===== src/rtl/usb_data_buffer.sv =====
// rtl/usb_data_buffer.sv - 64-byte circular FIFO shared by USB RX and AHB/TX paths
// Optional error flags (overflow/underflow) enabled with USB_DATA_BUFFER_ERR_FLAGS_EN.
module usb_data_buffer #(
  parameter int DEPTH  = 64,
  parameter int ADDR_W = 6
) (
  input  logic              clk,
  input  logic              n_rst,
  input  logic              flush,
  input  logic              clear,
  input  logic              store_rx_packet_data,
  input  logic [7:0]        rx_packet_data,
  input  logic              store_tx_data,
  input  logic [7:0]        tx_data,
  input  logic              get_rx_data,
  input  logic              get_tx_packet_data,
  output logic [7:0]        rx_data,
  output logic [7:0]        tx_packet_data,
`ifdef USB_DATA_BUFFER_ERR_FLAGS_EN
  output logic              overflow,
  output logic              underflow,
`endif
  output logic [ADDR_W:0]   buffer_occupancy
);

  localparam logic [ADDR_W:0] PTR_ONE = {{ADDR_W{1'b0}}, 1'b1};

  logic [7:0]      mem [DEPTH];
  logic [ADDR_W:0] wptr, rptr, wptr_nxt, rptr_nxt;
  logic            empty, full, wr_req, rd_req, wr_en, rd_en, do_flush;
  logic [7:0]      wr_byte;

  assign empty    = (wptr == rptr);
  assign full     = (wptr[ADDR_W-1:0] == rptr[ADDR_W-1:0]) && (wptr[ADDR_W] != rptr[ADDR_W]);
  assign wr_req   = store_rx_packet_data | store_tx_data;
  assign rd_req   = get_rx_data | get_tx_packet_data;
  assign do_flush = flush | clear;
  // The RX byte wins when both writers collide in one cycle.
  assign wr_byte  = store_rx_packet_data ? rx_packet_data : tx_data;

  // Accept decisions and next pointer values; a read frees a slot so a full buffer can also take a write.
  always_comb begin
    rd_en    = 1'b0;
    wr_en    = 1'b0;
    wptr_nxt = wptr;
    rptr_nxt = rptr;
    if (do_flush) begin
      wptr_nxt = '0;
      rptr_nxt = '0;
    end else begin
      rd_en = rd_req & ~empty;
      wr_en = wr_req & (~full | rd_en);
      if (rd_en) rptr_nxt = rptr + PTR_ONE;
      if (wr_en) wptr_nxt = wptr + PTR_ONE;
    end
  end

  // Pointer and registered occupancy; the extra pointer MSB makes the modulo difference reach 64.
  always_ff @(posedge clk or negedge n_rst) begin
    if (!n_rst) begin
      wptr             <= '0;
      rptr             <= '0;
      buffer_occupancy <= '0;
    end else begin
      wptr             <= wptr_nxt;
      rptr             <= rptr_nxt;
      buffer_occupancy <= wptr_nxt - rptr_nxt;
    end
  end

  // Storage array, deliberately left unreset.
  always_ff @(posedge clk) begin
    if (wr_en) mem[wptr[ADDR_W-1:0]] <= wr_byte;
  end

  // Registered head byte, steered to the AHB side when both consumers ask at once.
  always_ff @(posedge clk or negedge n_rst) begin
    if (!n_rst) begin
      rx_data        <= '0;
      tx_packet_data <= '0;
    end else if (rd_en) begin
      if (get_rx_data) rx_data        <= mem[rptr[ADDR_W-1:0]];
      else             tx_packet_data <= mem[rptr[ADDR_W-1:0]];
    end
  end

`ifdef USB_DATA_BUFFER_ERR_FLAGS_EN
  // Sticky drop/ignore indicators, cleared with the buffer.
  always_ff @(posedge clk or negedge n_rst) begin
    if (!n_rst) begin
      overflow  <= 1'b0;
      underflow <= 1'b0;
    end else if (do_flush) begin
      overflow  <= 1'b0;
      underflow <= 1'b0;
    end else begin
      if ((wr_req && !wr_en) || (store_rx_packet_data && store_tx_data)) overflow <= 1'b1;
      if (rd_req && empty && !wr_req) underflow <= 1'b1;
    end
  end
`endif

endmodule


===== config.mk =====
export PLATFORM = ihp-sg13g2
export DESIGN_NAME = usb_data_buffer
export DESIGN_NICKNAME = d
export VERILOG_FILES = /design/src/rtl/usb_data_buffer.sv
export SDC_FILE = /design/constraint.sdc
export NUM_CORES = 1
export LEC_CHECK = 0
export ABC_AREA = 1
export CORE_ASPECT_RATIO = 0.5
export CORE_MARGIN = 30
export CORE_UTILIZATION = 50
export CTS_CLUSTER_DIAMETER = 80
export DETAILED_ROUTE_END_ITERATION = 8
export DONT_BUFFER_PORTS = 1
export GPL_TIMING_DRIVEN = 0
export PLACE_DENSITY = 0.79
export SLEW_MARGIN = 0
export SYNTH_ARGS = -nofsm -noshare
export SYNTH_HDL_FRONTEND = slang
export SYNTH_SLANG_ARGS = --single-unit

===== constraint.sdc =====
create_clock -name clk -period 2.2 [get_ports clk]
set_input_delay 0 -clock clk [delete_from_list [all_inputs] [get_ports clk]]
set_output_delay 0 -clock clk [all_outputs]
set_load 0.05 [all_outputs]

==> results.rst <==
.. list-table::
   :header-rows: 1

   * - Metric
     - Value
   * - Status
     - finished with violations
   * - Violations in the final reports
     - fanout limit, setup timing
   * - Number of nets with antenna violations after detailed routing
     - 0
   * - Post-Place Setup Slack
     - -1010 ps
   * - Average vias per placed instance
     - 6.96
   * - Synthesized instance count
     - 3070
   * - Post-route setup slack
     - -36.7 ps
   * - Worst Path Arrival
     - 2440 ps
   * - Syn-to-layout area delta
     - 23.6%
   * - Final hold slack
     - 56.7 ps
   * - CP startpoint kind
     - register
   * - Post-synthesis cell area
     - 48600 sq um
   * - Routed length on Metal2
     - 61.3 mm
   * - Worst min path class
     - input pin to register
   * - Top Ports
     - 47
   * - Grt total ovfl
     - 0
   * - Global route hottest layer
     - Metal2
   * - Cell-internal power
     - 20.6 mW
   * - Global routing usage summed across all routing layers
     - 14.4%
   * - Fraction of Metal3 tracks used by global routing
     - 23.8%
   * - Post-route DRC violation count
     - 0
   * - Crit Path Max Fanout
     - 8
   * - # H-tree levels
     - 4
   * - Register share of total power
     - 56.7%
   * - # diodes
     - 0
   * - Leakage
     - 2690 nW
   * - Power per cell area
     - 416 nW/um^2
   * - Worst rel slew slack
     - 76.1%
   * - Violation count after the first detailed-routing iteration
     - 3359
   * - DR WL Metal3
     - 70.8 mm
   * - Flops & latches, synth
     - 549
   * - CP Class
     - register to register
   * - Sequential fraction of the synthesis area
     - 55.3%
   * - Initial Utilization
     - 50.3%
   * - Setup crit end kind
     - register
   * - Total number of vias
     - 27.4k
   * - Final routed wirelength across all metal layers
     - 163 mm
   * - Metal4 routed wirelength
     - 23.7 mm
   * - Via count of the first global-routing pass
     - 24.8k
   * - Switching power as a share of total power
     - 17.6%
   * - Global Route Metal2 Usage
     - 29.9%
   * - Crit share post-route
     - 102%
   * - Final max-slew violation count
     - 0
   * - Routed len/inst
     - 41.5 um
   * - Number of max-cap violations
     - 0
   * - Clock transition at path regs
     - 30 ps
   * - Global-route wire length before repair
     - 220 mm
   * - Synth Area per Inst
     - 15.8 sq um
   * - Drt pass-1 iters
     - 6
   * - Floorplan die area
     - 140000 sq um
   * - I/O Buffers
     - 0
   * - Bufs on Longest Clock Path
     - 3
   * - CTS tree
     - built
   * - Final Net Count
     - 3949
   * - Final HPWL DP
     - 122 mm
   * - Clock share of power
     - 38.7%
   * - Floorplan die width
     - 501 um
   * - Final setup fails
     - 5
   * - Die Span Y
     - 280 um
   * - Share of layout cells above drive strength 1
     - 11.8%
   * - Slew at the pin with the worst max-slew slack
     - 599 ps
   * - GRT Metal4 Usage
     - 3.38%
   * - Number of buffers added by the clock tree synthesis step
     - 86
   * - Worst-Skew Late Latency
     - 330 ps
   * - Std cell rows
     - 58
   * - RSZ-0062 raised after global routing
     - yes
   * - Final RePlAce weighted congestion
     - 0.599
   * - Combinational share of power
     - 4.6%
   * - Min cycle time layout
     - 2240 ps
   * - Core Box Area
     - 96600 sq um
   * - N_taps
     - 0
   * - Sinks on the clock net
     - 549
   * - Yosys warns
     - 1
   * - Max VDD drop
     - 24.7 mV
   * - Unique masters post-synth
     - 31
   * - Maximum operating frequency
     - 0.447 GHz
   * - Data required time of the worst path
     - 2410 ps
   * - Maximum number of pins on one net before global-route repair
     - 38
   * - Final setup skew
     - 10.3 ps
   * - Clock tree root driver cell
     - sg13g2_buf_16
   * - Pins over their fanout limit
     - 1
   * - Hold Violations, Final
     - 0
   * - Reported net switching power
     - 4.39 mW
   * - Number of antenna violations at the first check in global routing
     - 0
## worst max-delay path, stage by stage (launching register included)
cell and delay (ps):
sg13g2_dfrbpq_1 180, sg13g2_buf_8 80, sg13g2_buf_1 90, sg13g2_buf_1 190, sg13g2_buf_1 250, sg13g2_buf_1 210, sg13g2_buf_2 280, sg13g2_nand3_1 330
sg13g2_nand3_1 90, sg13g2_a21oi_1 70, sg13g2_o21ai_1 100, sg13g2_buf_2 120, sg13g2_mux2_1 100
## path summary, 6_finish.rpt
path | to | cells past startpoint | slack [ps] | from
max reg2reg | tx_packet_data[6] | 12 | -40 | rptr[3]
min reg2reg | mem[25][7] | 2 | 290 | mem[25][7]
max in group asynchronous | buffer_occupancy[2] | 4 | 1250 | n_rst
min | mem[28][0] | 3 | 60 | rx_packet_data[0]
min in group asynchronous | rptr[2] | 2 | 360 | n_rst
max | tx_packet_data[6] | 12 | -40 | rptr[3]
## kinds of logic after synthesis
logic type                count (synthesis)  share of synthesized area [%]
and+or+nand+nor                        1030                           16.6
AOI/OAI and AO/OA                       945                           18.2
DFF                                     549                           55.3
buffers and inverters                   472                           7.31
muxes                                    55                           2.05
xor gates and xnor gates                 18                          0.538
other                                     1                         0.0149
## registers in the layout, summed over array words and instances, names as in the netlist
signal and count:
rx_data 8, mem 512, buffer_occupancy 7, wptr 7, tx_packet_data 8, rptr 7
## power groups by stage
stage / combinational (mW) / sequential [mW] / clock [mW]
floorplan: 0.553 / 14.2 / 0
CTS: 1.06 / 14.2 / 9.55
finish: 1.15 / 14.2 / 9.67
global route: 1.20 / 14.2 / 9.89
detailed placement: 0.994 / 14.3 / 0
global placement: 0.908 / 14.3 / 0
## through the flow
| stage | utilization, % | cell area [sq um] | instances | total power [mW] | TNS (ps) |
|---|---|---|---|---|---|
| global route | 62.2 | 60100 | 3935 | 25.3 | -3170 |
| global placement | 54.1 | 52300 | 3581 | 15.2 | -5490 |
| finish | 62.2 | 60100 | 3935 | 25.0 | -104 |
| CTS | 61.5 | 59400 | 3922 | 24.8 | -15.2 |
| detailed placement | 55.9 | 54000 | 3811 | 15.3 | -36190 |
| floorplan | - | 52300 | 3581 | 14.8 | 0 |
## timing repair
item                                   in CTS  in global routing
endpoints found under the hold margin      57                  0
hold buffers                               13                  0
pin swaps                                  18                 18
setup endpoints to repair                 284                381
gates resized for setup                   215                161
setup buffers                               4                  6
## per-layer routing
| metal | vias up | part of all wire (%) |
|---|---|---|
| Metal1 | 11800 | - |
| Metal2 | 12400 | 38 |
| Metal3 | 2705 | 43 |
| Metal4 | 459 | 15 |
| Metal5 | - | 4.6 |
## cells in the mapped netlist
library cell | number | share of area [%]
sg13g2_buf_2 | 75 | 1.4
sg13g2_nand2b_1 | 112 | 2.1
sg13g2_nor2_2 | 3 | 0.067
sg13g2_nand2_2 | 14 | 0.31
sg13g2_dfrbpq_1 | 549 | 55
sg13g2_inv_4 | 1 | 0.022
sg13g2_inv_2 | 5 | 0.075
sg13g2_a22oi_1 | 49 | 1.1
sg13g2_nor3_1 | 12 | 0.22
sg13g2_xor2_1 | 8 | 0.24
sg13g2_tiehi | 1 | 0.015
sg13g2_a221oi_1 | 21 | 0.63
sg13g2_inv_1 | 138 | 1.5
sg13g2_xnor2_1 | 10 | 0.30
sg13g2_nand4_1 | 2 | 0.045
sg13g2_and2_1 | 7 | 0.13
sg13g2_a21oi_1 | 214 | 4.0
sg13g2_nor3_2 | 1 | 0.034
sg13g2_a21o_1 | 11 | 0.29
sg13g2_buf_4 | 7 | 0.21
sg13g2_buf_16 | 1 | 0.093
sg13g2_nand3b_1 | 6 | 0.16
sg13g2_o21ai_1 | 648 | 12
sg13g2_buf_1 | 236 | 3.5
sg13g2_mux2_1 | 55 | 2.1
sg13g2_a21oi_2 | 2 | 0.060
sg13g2_buf_8 | 9 | 0.44
sg13g2_nor2b_1 | 10 | 0.19
sg13g2_nor2_1 | 43 | 0.64
sg13g2_nand3_1 | 120 | 2.2
sg13g2_nand2_1 | 700 | 10
## final cells by class
type	instances	area, sq um
fill	4724	36500
sequential	549	26900
multi-input combinational	2048	18200
clock buffer	98	4420
tie	512	3720
buffer	324	3060
timing repair buffer	260	2970
inverter	144	802
## layout by cell type, fill, tap and decap left out, types with 55 or more instances in the layout
master / netlist / layout
sg13g2_buf_2: 75 / 205
sg13g2_mux2_1: 55 / 55
sg13g2_dfrbpq_1: 549 / 549
sg13g2_buf_16: 1 / 98
sg13g2_nand3_1: 120 / 120
sg13g2_inv_1: 138 / 136
sg13g2_buf_4: 7 / 66
sg13g2_nand2b_1: 112 / 112
sg13g2_a21oi_1: 214 / 211
sg13g2_tiehi: 1 / 512
sg13g2_o21ai_1: 648 / 648
sg13g2_nand2_1: 700 / 694
sg13g2_buf_1: 236 / 251
Note: power is estimated with default switching activity, not from simulation.
